$ cat src/rtl/hex_display_scanner.sv
// ============================================================================
//  Module   : hex_display_scanner
//  Purpose  : Time-multiplexed hex driver for a bank of common-anode digits,
//             with dead time, leading-zero suppression, blink and tear-free
//             double-buffered updates.
//  Revision : 1.0  initial release
// ============================================================================
`default_nettype none

module hex_display_scanner #(
    parameter int DIGITS       = 4,
    parameter int SLOT_CYCLES  = 50000,
    parameter int DEAD_CYCLES  = 2,
    parameter int BLINK_FRAMES = 64
) (
    input  logic                clk,
    input  logic                resetn,
    input  logic [4*DIGITS-1:0] value,
    input  logic                load,
    input  logic                lz_en,
    input  logic [DIGITS-1:0]   blink_mask,
    output logic [6:0]          seg_out,
    output logic [DIGITS-1:0]   dig_en_n,
    output logic                frame_start,
    output logic                pending
);

    localparam int SLOT_W = $clog2(SLOT_CYCLES);
    localparam int DIG_W  = (DIGITS > 1) ? $clog2(DIGITS) : 1;
    localparam int BLK_W  = (BLINK_FRAMES > 1) ? $clog2(BLINK_FRAMES) : 1;

    localparam logic [SLOT_W-1:0] SLOT_LAST  = SLOT_W'(SLOT_CYCLES - 1);
    localparam logic [SLOT_W-1:0] DEAD_END   = SLOT_W'(DEAD_CYCLES);
    localparam logic [DIG_W-1:0]  DIGIT_LAST = DIG_W'(DIGITS - 1);
    localparam logic [BLK_W-1:0]  BLINK_LAST = BLK_W'(BLINK_FRAMES - 1);

    // Counters hold the position of the cycle whose outputs are being
    // registered at the next edge, so the output registers lag by one.
    logic [SLOT_W-1:0]   pos_slot;
    logic [DIG_W-1:0]    pos_digit;
    logic                running;
    logic [4*DIGITS-1:0] display;
    logic [4*DIGITS-1:0] staging;
    logic                blink_phase;
    logic [BLK_W-1:0]    blink_cnt;

    logic                boundary;
    logic                slot_wrap;
    logic [3:0]          cur_nib;
    logic                cur_zero_above;
    logic                cur_mask;
    logic                zero_acc;
    logic                blank;
    logic                lit;
    logic [6:0]          seg_next;
    logic [DIGITS-1:0]   en_next;

    function automatic logic [6:0] hex_to_seg(input logic [3:0] nib);
        logic [6:0] seg;
        case (nib)
            4'h0: seg = 7'h40;
            4'h1: seg = 7'h79;
            4'h2: seg = 7'h24;
            4'h3: seg = 7'h30;
            4'h4: seg = 7'h19;
            4'h5: seg = 7'h12;
            4'h6: seg = 7'h02;
            4'h7: seg = 7'h78;
            4'h8: seg = 7'h00;
            4'h9: seg = 7'h18;
            4'hA: seg = 7'h08;
            4'hB: seg = 7'h03;
            4'hC: seg = 7'h46;
            4'hD: seg = 7'h21;
            4'hE: seg = 7'h06;
            default: seg = 7'h0E;
        endcase
        return seg;
    endfunction

    // The first edge after reset also sees position (0,0) but is not a boundary.
    assign boundary  = running && (pos_slot == '0) && (pos_digit == '0);
    assign slot_wrap = (pos_slot == SLOT_LAST);

    always_comb begin
        cur_nib        = 4'h0;
        cur_zero_above = 1'b0;
        cur_mask       = 1'b0;
        zero_acc       = 1'b1;
        for (int k = DIGITS - 1; k >= 0; k--) begin
            zero_acc = zero_acc & (display[4*k +: 4] == 4'h0);
            if (DIG_W'(k) == pos_digit) begin
                cur_nib        = display[4*k +: 4];
                cur_zero_above = zero_acc;
                cur_mask       = blink_mask[k];
            end
        end
        blank    = (lz_en && (pos_digit != '0) && cur_zero_above) ||
                   (blink_phase && cur_mask);
        lit      = (pos_slot >= DEAD_END) && !blank;
        seg_next = lit ? hex_to_seg(cur_nib) : 7'h7F;
        en_next  = lit ? ~(DIGITS'(1) << pos_digit) : '1;
    end

    always_ff @(posedge clk or negedge resetn) begin
        if (!resetn) begin
            pos_slot    <= '0;
            pos_digit   <= '0;
            running     <= 1'b0;
            display     <= '0;
            staging     <= '0;
            pending     <= 1'b0;
            blink_phase <= 1'b0;
            blink_cnt   <= '0;
            seg_out     <= 7'h7F;
            dig_en_n    <= '1;
            frame_start <= 1'b0;
        end else begin
            running     <= 1'b1;
            seg_out     <= seg_next;
            dig_en_n    <= en_next;
            frame_start <= boundary;

            pos_slot <= slot_wrap ? '0 : pos_slot + 1'b1;
            if (slot_wrap) begin
                pos_digit <= (pos_digit == DIGIT_LAST) ? '0 : pos_digit + 1'b1;
            end

            if (load) begin
                staging <= value;
            end

            if (boundary) begin
                if (load) begin
                    display <= value;
                end else if (pending) begin
                    display <= staging;
                end
                pending <= 1'b0;
                if (blink_cnt == BLINK_LAST) begin
                    blink_cnt   <= '0;
                    blink_phase <= ~blink_phase;
                end else begin
                    blink_cnt <= blink_cnt + 1'b1;
                end
            end else if (load) begin
                pending <= 1'b1;
            end
        end
    end

endmodule

`default_nettype wire
$ cat config.mk
export PLATFORM = asap7
export DESIGN_NAME = hex_display_scanner
export DESIGN_NICKNAME = d
export VERILOG_FILES = /design/src/rtl/hex_display_scanner.sv
export SDC_FILE = /design/constraint.sdc
export NUM_CORES = 1
export LEC_CHECK = 0
export ABC_AREA = 1
export BUFFER_PORTS_ARGS = -buffer_cell BUFx2_ASAP7_75t_R
export CAP_MARGIN = 15
export CORE_UTILIZATION = 62
export CORNER = TC
export CTS_BUF_LIST = BUFx4_ASAP7_75t_R BUFx8_ASAP7_75t_R
export DETAILED_ROUTE_END_ITERATION = 12
export MAX_ROUTING_LAYER = M5
export PLACE_DENSITY = 0.81
export SLEW_MARGIN = 40
export SYNTH_ARGS = -nofsm -noshare
export SYNTH_HDL_FRONTEND = slang
export SYNTH_SLANG_ARGS = --single-unit
$ cat constraint.sdc
# times in ps, capacitances in fF
create_clock -name clk -period 330 [get_ports clk]
set_input_delay 49.5 -clock clk [delete_from_list [all_inputs] [get_ports clk]]
set_output_delay 49.5 -clock clk [all_outputs]
set_load 1 [all_outputs]
==> results of run 1 <==
-- registers in the layout (all words and copies together), names as in the netlist --
signal       flops
blink_cnt        6
blink_phase      1
dig_en_n         4
display         16
frame_start      1
pending          1
pos_digit        2
pos_slot        16
running          1
seg_out          7
staging         16
-- metal layers --
| layer | share of wire | track usage | wire length (µm) | vias to the layer above |
|---|---|---|---|---|
| M6 | 0 | - | 0 | 0 |
| M3 | 0.51 | 0.1795 | 465 | 157 |
| M2 | 0.39 | 0.2096 | 358 | 2051 |
| M5 | 0.019 | 0.01846 | 17 | 0 |
| M7 | 0 | - | 0 | - |
| M1 | - | - | - | 1456 |
| M4 | 0.074 | 0.01929 | 67 | 21 |
-- logic make-up (layout without fill, tap and decap cells) --
| logic type | Yosys count | count (layout) |
|---|---|---|
| buffers and inverters | 92 | 150 |
| AND/OR/NAND/NOR | 157 | 157 |
| other | 1 | 72 |
| AO/OA/AOI/OAI | 80 | 80 |
| XOR/XNOR | 14 | 14 |
| flip-flops | 71 | 71 |
-- final timing paths --
path                                                from  slack [ps]                       to
worst min-delay path                              resetn          13   pos_slot[15]$_DFF_PN0_
worst min register to register     pos_slot[0]$_DFF_PN0_          59    pos_slot[0]$_DFF_PN0_
worst max-delay path            pos_digit[0]$_DFFE_PN0P_          14     seg_out[3]$_DFF_PN1_
worst max register to register  pos_digit[0]$_DFFE_PN0P_          14     seg_out[3]$_DFF_PN1_
max in group asynchronous                         resetn         220  staging[11]$_DFFE_PN0P_
min in group clk                                value[9]          18   staging[9]$_DFFE_PN0P_
-- stage by stage --
stage | hold slack, ps | cell area (µm²)
after floorplan | 22.83 | 61.94
after global placement | 57.11 | 66.81
after detailed placement | 57.06 | 66.81
after CTS | 14.91 | 68.82
after global routing | 14.63 | 68.82
final | 13.25 | 68.82
-- worst max-delay path, cell delays in order, from the launching register on --
cell                     delay [ps]
DFFASRHQNx1_ASAP7_75t_R          73
BUFx3_ASAP7_75t_R                39
NOR2x2_ASAP7_75t_R               30
AND2x2_ASAP7_75t_R               30
OAI21x1_ASAP7_75t_R              29
INVx2_ASAP7_75t_R                24
NOR2x1_ASAP7_75t_R               20
OAI21x1_ASAP7_75t_R              24
AOI21x1_ASAP7_75t_R              14
NAND2x1_ASAP7_75t_R              13
-- timing repair --
action / 4_1_cts / 5_1_grt
gates resized for setup: 0 / 0
setup buffers: 0 / 0
hold buffers: 1 / 0
endpoints found under the setup margin: 0 / 0
endpoints found under the hold margin: 2 / 0
-- report_power, final --
| group | internal [µW] | switching, µW | total [µW] |
|---|---|---|---|
| combinational | 23.1 | 37.9 | 61.1 |
| sequential | 182 | 4.51 | 186 |
| clock | 71.0 | 103 | 174 |
-- cell usage in the layout, fill, tap and decap left out, types with 4 or more instances in the layout --
cell type and instances:
BUFx2_ASAP7_75t_R 37, XOR2x2_ASAP7_75t_R 13, INVx2_ASAP7_75t_R 4, BUFx3_ASAP7_75t_R 15
OAI21x1_ASAP7_75t_R 34, AO21x1_ASAP7_75t_R 8, INVx1_ASAP7_75t_R 75, DFFASRHQNx1_ASAP7_75t_R 71
TIEHIx1_ASAP7_75t_R 72, AND2x2_ASAP7_75t_R 9, AOI21x1_ASAP7_75t_R 14, BUFx4_ASAP7_75t_R 9
AND3x1_ASAP7_75t_R 14, NOR2x2_ASAP7_75t_R 4, NAND2x1_ASAP7_75t_R 59, NOR2x1_ASAP7_75t_R 36
NAND2x2_ASAP7_75t_R 17, OA21x2_ASAP7_75t_R 20
-- final cells by class --
type                            count  area [µm²]  share of cell area
Clock buffer                       10       1.094             0.01589
Clock inverter                      6      0.8456             0.01229
Inverter                           80       3.616             0.05254
Multi-Input combinational cell    251       26.86              0.3903
Sequential cell                    71       26.91              0.3911
Tap cell                           70       2.041             0.02966
Tie cell                           72       3.149             0.04576
Timing Repair Buffer               54       4.301             0.06250
==> flow_results.org, run 1 <==
** Status
- Status :: completed

** Synth
- Of the total synthesized cell area, the portion taken by AND, OR, NAND and NOR gates is 0.2662.
- Of the synthesized area, sequential elements account for 0.4575.
- Of the total synthesized cell area, the portion taken by full adders, half adders and majority gates is 0.
- Dominant cell type by area after synthesis :: DFFASRHQNx1_ASAP7_75t_R
- Synthesis produced a netlist whose cell count is 415.
- The share of synthesized area in the top cell type comes to 0.4575.
- Counting flops with an async set or reset pin after synthesis yields a share of 1.000.
- Synthesis warning total :: 1
- Average size of a mapped cell :: 0.1418 µm²
- Ranking of synthesized cells by area :: DFFASRHQNx1_ASAP7_75t_R (46%), NAND2x1_ASAP7_75t_R (8.8%), OAI21x1_ASAP7_75t_R (6.7%)
- Among all cell types in the netlist, the one instantiated most often is INVx1_ASAP7_75t_R.
- Of the total synthesized cell area, the portion taken by XOR and XNOR cells is 0.03817.
- #FFs+latches synth :: 71
- The synthesized-area fraction occupied by ao, oa, aoi and oai cells was 0.1522.
- Commonest register cell after synthesis :: DFFASRHQNx1_ASAP7_75t_R
- Most used standard cells in the synthesized netlist :: INVx1_ASAP7_75t_R (75), DFFASRHQNx1_ASAP7_75t_R (71), NAND2x1_ASAP7_75t_R (59), NOR2x1_ASAP7_75t_R (36), OAI21x1_ASAP7_75t_R (34)
- Post-synthesis instance area :: 58.83 µm²
- Cell variety after synth :: 33
- Dominant combinational cell family by area after synthesis :: simple AND/OR/NAND/NOR gates

** Layout
- Of the cells placed in the final design, the portion with a size suffix greater than 1 is 0.2610.
- Area grow syn2layout :: 16.98%
- Filler Cells Inserted :: 484
- Post-layout net count :: 563
- The finished layout holds 614 standard cells, fillers aside.
- Utilization after layout :: 0.7534
- 0 antenna diodes ended up in the layout.

** Route
- Iteration-0 DRC Markers :: 61
- Antenna Violating Nets Remaining :: 0
- Dividing the detail-routed wire length by the instance count gives 1.479 µm.
- Total wirelength of the detailed-routed design :: 908 µm
- In the routed design, unresolved DRC markers number 0.
- Total number of vias :: 3685
- The pre-antenna-repair detailed-routing pass consisted of 4 iterations.
- Using the TritonRoute via totals, the vias-per-cell ratio works out to 6.002.

** Placement
- PortBufs :: 36
- Prior to clock tree synthesis, the placed netlist has a worst setup slack of 18.58 ps.
- Dpl hpwl :: 737.9 µm
- The number of placed instances, taps included, is 597.
- At the end of routability-driven placement, the weighted congestion stood at 0.6325.

** Flow run
- Across the run, the number of max-cap violations was 0.

** Worst setup path
- Element type at the critical path start :: register
- Crit path DAT :: 361 ps
- Data required time of the worst path :: 376 ps
- The worst setup path is captured at a register.
- FF-to-FF path depth :: 9
- CP max FO :: 10
- Kind of critical path :: reg2reg

** Die
- Measured along the x axis, the die boundary spans 11.74 µm.
- Core Area :: 91.34 µm²
- Initial Util :: 0.6440
- Std cell rows :: 35
- Pin placement for this block handled 37 I/O pins.
- The die is 11.74 µm tall.
- Overall die area :: 137.9 µm²

** CTS
- Clock Path Buffers :: 2
- CTS root buf :: BUFx4_ASAP7_75t_R
- Clock-pin slew was measured on the worst setup and hold paths at 25 ps.
- The H-tree was split into 3 levels.
- The number of clock buffers added by TritonCTS is 9.
- TritonCTS clock tree :: built
- Counting every sink on the clock net gives 71.
- The clock reaches the later pin of the worst-skew pair after 63 ps.

** STA
- Clock Skew :: 4.637 ps
- Fin Setup TNS :: 0 ps
- For the finished layout, the period the worst path requires is 315.7 ps.
- The worst pin sits at a relative slew slack of 0.6377.
- Worst Setup Slack, final :: 14.31 ps
- Final Max Slew Viols :: 0
- Final-report setup violation count :: 0
- Dividing the final minimum period by the clock period gives 0.9566.
- Achievable Freq :: 3168 MHz
- Unrepaired setup endpoints after global routing :: false
- Final hold violations :: 0
- For the pin with the worst max-slew slack, the measured transition is 115.9 ps.

** Global route
- For this run the aggregate overflow at the end of global routing stands at 0.
- The first global-routing pass estimated 1590 µm of wire.
- Entering global routing, the biggest net connects 53 pins.
- For this run, the total global-route usage over all layers was measured as 0.1138.
- Via count of the first global-routing pass :: 3597

** Power
- Dividing total power by cell area gives a power density of 6123 nW/µm².
- Overall power consumption after layout is estimated at 421.4 µW.
- Worst ir drop on vdd :: 2.873 mV
- Summed over all cells, the static leakage comes to 0.05140 µW.

** Min path
- Worst hold path type :: in2async
No activity file was read; power rests on OpenSTA's default activity.
==> inputs of run 2 (changes only) <==
- RECOVER_POWER: default -> 100
==> flow_results.org, run 2 (synthesized netlist as in run 1, its figures left out) <==
** Route
- Routed wire length on M3 :: 466 µm
- Wires add up to 920 µm.
- Vias per cell :: 6.020
- For this block, the initial DRC count from the detailed router was 78.
- In the routed design, unresolved DRC markers number 0.
- Highest routing layer actually used :: M5
- Total length of routed M4 wires :: 75 µm
- Total number of vias :: 3696
- After detailed routing, the average wire length per cell comes to 1.498 µm.
- Wire length the detailed router placed on M2 :: 359 µm
- The detail route stage leaves a number of antenna-violating nets equal to 0.
- TritonRoute pass-1 iters :: 4

** Worst setup path
- Data required time of the worst path :: 376 ps
- Walking the worst path, the cells encountered are BUFx2 -> NOR2x1 -> NOR2x1 -> OAI21x1 -> INVx2 -> NOR2x1 -> OAI21x1 -> AOI21x1 -> NAND2x1.
- Data arrives at the worst endpoint at 362 ps.
- In this run the worst path has a maximum fanout of 10.
- The cell that appears most often on the critical path is NOR2x1_ASAP7_75t_R.
- Maximum single-stage delay on the critical path :: 83 ps
- Element type at the critical path start :: register
- STA classifies the critical path endpoint as a register.
- Kind of critical path :: reg2reg
- The slowest stage of the critical path belongs to the cell DFFASRHQNx1_ASAP7_75t_R.

** Placement
- Global placer's final weighted congestion :: 0.6325
- Post-place instance area :: 66.81 µm²
- PortBufs :: 36
- Summed over all nets, the half-perimeter wirelength after detailed placement is 737.9 µm.
- Post-placement cell count :: 597

** STA
- Final Max Slew Viols :: 0
- Worst hold slack across all endpoints :: 12.13 ps
- Actual slew at the worst max-slew pin :: 224.8 ps
- Clock Skew :: 4.846 ps
- The count of endpoints failing hold in the final timing report was 0.
- Dividing the final minimum period by the clock period gives 0.9593.
- Derived from the worst setup path, the maximum achievable clock frequency is 3159 MHz.
- After routing, the total negative slack on setup checks comes to 0 ps.
- Unrepaired setup endpoints after global routing :: false
- Shortest clock period the worst path allows after layout :: 316.6 ps
- Setup violations remaining at the end of the flow were counted as 0.
- The worst pin sits at a relative slew slack of 0.2974.

** Die
- After floorplanning, the core was divided into 35 placement rows.
- Initial Util :: 0.6440
- Top-level I/O count :: 37
- Overall die area :: 137.9 µm²
- From left edge to right edge, the die measures 11.74 µm.
- Core Area :: 91.34 µm²
- Vertical extent of the die :: 11.74 µm

** Layout
- Area grow syn2layout :: 15.74%
- Layout cell share with drive strength beyond 1 :: 0.2408
- Most common cell after layout, fill and taps aside :: INVx1_ASAP7_75t_R
- Once layout is done, the placed cells without fillers occupy 68.09 µm².
- Antenna diodes :: 0
- Largest regs :: display: 16 flops, pos_slot: 16 flops, staging: 16 flops
- The count of cells in the finished layout, fillers not included, comes to 614.
- Commonest non-fill, non-tap cells in the layout :: INVx1_ASAP7_75t_R (76), TIEHIx1_ASAP7_75t_R (72), DFFASRHQNx1_ASAP7_75t_R (71), NAND2x1_ASAP7_75t_R (67), BUFx2_ASAP7_75t_R (42)
- The final layout contains 563 nets.

** CTS
- In this run the clock root is driven by a BUFx4_ASAP7_75t_R.
- TritonCTS built the clock tree.
- Sinks on the clock net :: 71
- Post-CTS setup buffers :: 0
- Post-CTS sizing :: 0
- At the later pin of the worst-skew pair, clock insertion delay measures 64 ps.
- The clock passes through at most 2 buffers.
- Clock-pin slew was measured on the worst setup and hold paths at 25 ps.
- Post-CTS Hold Fix Bufs :: 1
- Maximum level of the CTS H-tree :: 3
- Number of buffers inserted during clock tree synthesis :: 9

** Global route
- The via count of the first global-routing pass is 3597.
- First-pass GRT wire length :: 1590 µm
- Entering global routing, the biggest net connects 53 pins.
- After global routing the overflow that remains totals 0.
- Combined global-route utilization of all metal layers :: 0.1138

** Flow run
- The tool flagged a number of max-cap violations equal to 0.

** Power
- Summed over all cells, the static leakage comes to 0.05021 µW.
- For this design the ratio of total power to cell area is 6178 nW/µm².
- VDD sags by at most 2.871 mV.

** Status
- The run finished with clean final reports.

** Min path
- Worst hold path type :: in2async
[run 2: power breakdown]
part	switching [µW]	internal, µW
logic	37.5	22.3
registers	4.51	182
clock network	104	71.0
total	146	275
[run 2: critical path: cells and delay by family (launching register included)]
| family | cells | cell delay (ps) |
|---|---|---|
| and+or+nand+nor | 4 | 71 |
| buffers and inverters | 2 | 73 |
| DFF | 1 | 83 |
| AOI/OAI and AO/OA | 3 | 69 |
[run 2: cell type report]
class                      count  area [µm²]
clock buffer                  10       1.094
clock inverter                 6      0.8456
multi-input combinational    251       26.27
inverter                      80       3.601
timing repair buffer          54       4.170
tie                           72       3.149
fill                         492       23.26
sequential                    71       26.91
tap                           70       2.041
[run 2: through the flow]
step | power, µW | setup WS [ps] | utilization
6_report | 420.7 | 13.44 | 0.7454
2_1_floorplan | 234.9 | 44.72 | -
3_3_place_gp | 251.4 | 25.10 | 0.7314
5_1_grt | 434.8 | 2.039 | 0.7454
3_5_place_dp | 252.3 | 18.58 | 0.7314
4_1_cts | 424.4 | 16.28 | 0.7534
[run 2: routing by layer]
layer,up-vias,track usage
M1,1456,-
M2,2033,0.2096
M3,183,0.1795
M4,24,0.01929
M5,0,0.01846
M6,0,-
M7,-,-
[run 2: path summary, 6_finish.rpt]
check / startpoint / end / slack (ps) / cells after the start
min in group clk: value[9] / staging[9]$_DFFE_PN0P_ / 18 / 4
max: pos_digit[1]$_DFFE_PN0P_ / seg_out[3]$_DFF_PN1_ / 13 / 9
max reg2reg: pos_digit[1]$_DFFE_PN0P_ / seg_out[3]$_DFF_PN1_ / 13 / 9
min: resetn / pos_slot[15]$_DFF_PN0_ / 12 / 2
max in group asynchronous: resetn / staging[11]$_DFFE_PN0P_ / 169 / 3
min reg2reg: pos_slot[0]$_DFF_PN0_ / pos_slot[0]$_DFF_PN0_ / 59 / 0
==> inputs of run 3 (changes only) <==
- CORE_ASPECT_RATIO: default -> 1.4
- CORE_UTILIZATION: 62 -> 30
- PLACE_DENSITY: 0.81 -> 0.57
==> flow_results.org, run 3 (synthesized netlist as in run 1, its figures left out) <==
** Status
- The flow ran to the end, and the final reports show no timing, DRC or antenna violations.

** Layout
- Compared with the post-synthesis result, the final layout area differs by 18.12%.
- Post-layout net count :: 562
- The repair_antennas step left the layout with diodes totalling 0.
- Utilization after layout :: 0.3584
- Most common cell after layout, fill and taps aside :: INVx1_ASAP7_75t_R
- Post-layout instance count excluding filler cells :: 665
- Of the cells placed in the final design, the portion with a size suffix greater than 1 is 0.2468.
- Largest regs :: display: 16 flops, pos_slot: 16 flops, staging: 16 flops
- After routing the design area is 69.49 µm².
- Commonest non-fill, non-tap cells in the layout :: INVx1_ASAP7_75t_R (76), TIEHIx1_ASAP7_75t_R (72), DFFASRHQNx1_ASAP7_75t_R (71), NAND2x1_ASAP7_75t_R (64), BUFx2_ASAP7_75t_R (41)

** Route
- Once detail routing completed, the nets flagged for antenna violations numbered 0.
- Total wirelength of the detailed-routed design :: 973 µm
- Dividing the detail-routed wire length by the instance count gives 1.463 µm.
- TritonRoute pass-1 iters :: 2
- Dividing the detail-routed via count by the number of cells gives 5.398.
- Total number of vias :: 3590
- The first routing iteration left 53 violations.
- After detailed routing, the number of remaining DRC violations is 0.

** Flow run
- Max-cap violations :: 0

** Min path
- Worst hold path type :: in2async

** Power
- Power Density :: 5891 nW/µm²
- The analysis attributes to cell leakage a power of 0.05052 µW.
- Worst ir drop on vdd :: 1.873 mV

** Die
- The die is 18.57 µm tall.
- The initial utilization of the core area, before any placement, comes to 0.3034.
- After floorplanning, the core was divided into 61 placement rows.
- Horizontal die dimension :: 13.84 µm
- 37 I/O pins were placed.
- The floorplan step defined a die boundary enclosing 256.9 µm².
- Core Area :: 193.9 µm²

** CTS
- Post-CTS sizing :: 0
- Counting along the longest clock path gives a buffer depth of 2.
- In this run the post-CTS setup repair buffer count came out at 0.
- Number of buffers inserted during clock tree synthesis :: 9
- TritonCTS built the clock tree.
- CTS root buf :: BUFx4_ASAP7_75t_R
- Clock Pin Slew Worst Setup and Hold Paths :: 25 ps
- In this run the number of H-tree levels came out at 3.
- Post-CTS Hold Fix Bufs :: 0
- Sinks on the clock net :: 71
- Clock insertion delay at the later pin of the skew report :: 65 ps

** Worst setup path
- At the worst endpoint, the required time is 375 ps.
- Setup slack on the worst reg-to-reg path comes out at 15 ps.
- The worst register-to-register path begins at pos_digit[1]$_DFFE_PN0P_.
- The worst setup path is launched from a register.
- Data on the critical path arrives at its endpoint at 359 ps.
- CP Cell Sequence :: AND2x4 -> AND3x4 -> NAND2x2 -> INVx5 -> OAI21x1 -> BUFx4f -> NAND2x2 -> OAI21x1
- Kind of capture point of the worst setup path :: register
- FF-to-FF path depth :: 8
- Worst-path cell with the longest stage delay :: DFFASRHQNx1_ASAP7_75t_R
- The worst register-to-register path ends at display[6]$_DFFE_PN0P_.
- The critical path is of the reg2reg type.
- In this design, the stage delay of the slowest critical-path cell is 90 ps.
- In this run the worst path has a maximum fanout of 15.

** STA
- Setup repair after global routing left no endpoint under its margin.
- Achievable Freq :: 3179 MHz
- Between clock sinks in the finished design, the worst skew comes to 4.566 ps.
- Setup total negative slack on the finished layout was measured at 0 ps.
- Worst hold slack across all endpoints :: 9.577 ps
- Final-report setup violation count :: 0
- Measured against its own limit, the worst slew margin works out to 0.3916.
- The number of slew-limit violations in the final report came to 0.
- The count of endpoints failing hold in the final timing report came to 0.
- Shortest clock period the worst path allows after layout :: 314.5 ps
- In the finished design, the share of the clock period the worst path needs comes to 0.9531.
- At the pin with the least slew margin, the transition time is 194.7 ps.

** Global route
- Entering global routing, the biggest net connects 44 pins.
- Via count of the first global-routing pass :: 3497
- Gr ovfl total :: 0
- First-pass GRT wire length :: 1639 µm
- In the global route stage, overall resource usage came out at 0.06466.

** Placement
- In this run the cell area measured after placement is 68.44 µm².
- Global placer's final weighted congestion :: 0.5924
- Dpl hpwl :: 775.6 µm
- Post-placement cell count :: 649
- Input and output buffers added on the ports amount to 36.
-- run 3: per-layer routing --
layer  wire length (µm)  GRT usage
M2                  391     0.1063
M3                  499     0.1014
M4                   44    0.01197
M5                   38    0.02304
M6                    0          -
M7                    0          -
-- run 3: where the power goes --
| group | switching [µW] | internal (µW) |
|---|---|---|
| combinational | 37.2 | 22.1 |
| sequential | 4.50 | 182 |
| clock | 99.7 | 64.2 |
-- run 3: how the worst max path moves through the flow --
stage,from,end,slack [ps],depth (start not counted)
6_report,pos_digit[1]$_DFFE_PN0P_,display[6]$_DFFE_PN0P_,15,8
3_3_place_gp,pos_digit[1]$_DFFE_PN0P_,seg_out[6]$_DFF_PN1_,22,8
4_1_cts,pos_digit[1]$_DFFE_PN0P_,seg_out[3]$_DFF_PN1_,16,9
3_5_place_dp,pos_digit[1]$_DFFE_PN0P_,seg_out[6]$_DFF_PN1_,18,8
2_1_floorplan,pos_digit[0]$_DFFE_PN0P_,seg_out[6]$_DFF_PN1_,45,8
5_1_grt,pos_slot[4]$_DFF_PN0_,display[6]$_DFFE_PN0P_,3,10
-- run 3: through the flow --
| stage | total power (µW) | setup WS [ps] |
|---|---|---|
| 3_3_place_gp | 252.0 | 21.58 |
| 6_report | 409.3 | 15.46 |
| 5_1_grt | 426.9 | 2.668 |
| 2_1_floorplan | 234.9 | 44.72 |
| 3_5_place_dp | 252.4 | 17.89 |
| 4_1_cts | 416.4 | 16.19 |
-- run 3: cell type report --
cell class | instances | area (µm²)
Sequential cell | 71 | 26.91
Tie cell | 72 | 3.149
Tap cell | 122 | 3.558
Inverter | 80 | 3.601
Clock buffer | 10 | 1.021
Multi-Input combinational cell | 251 | 26.51
Timing Repair Buffer | 53 | 4.184
Fill cell | 989 | 124.4
Clock inverter | 6 | 0.5540
-- run 3: worst max-delay path, delay by kind of cell, from the launching register on --
kind | cells | cell delay, ps
AOI/OAI and AO/OA | 2 | 28
and+or+nand+nor | 4 | 111
DFF | 1 | 90
buffers and inverters | 2 | 58
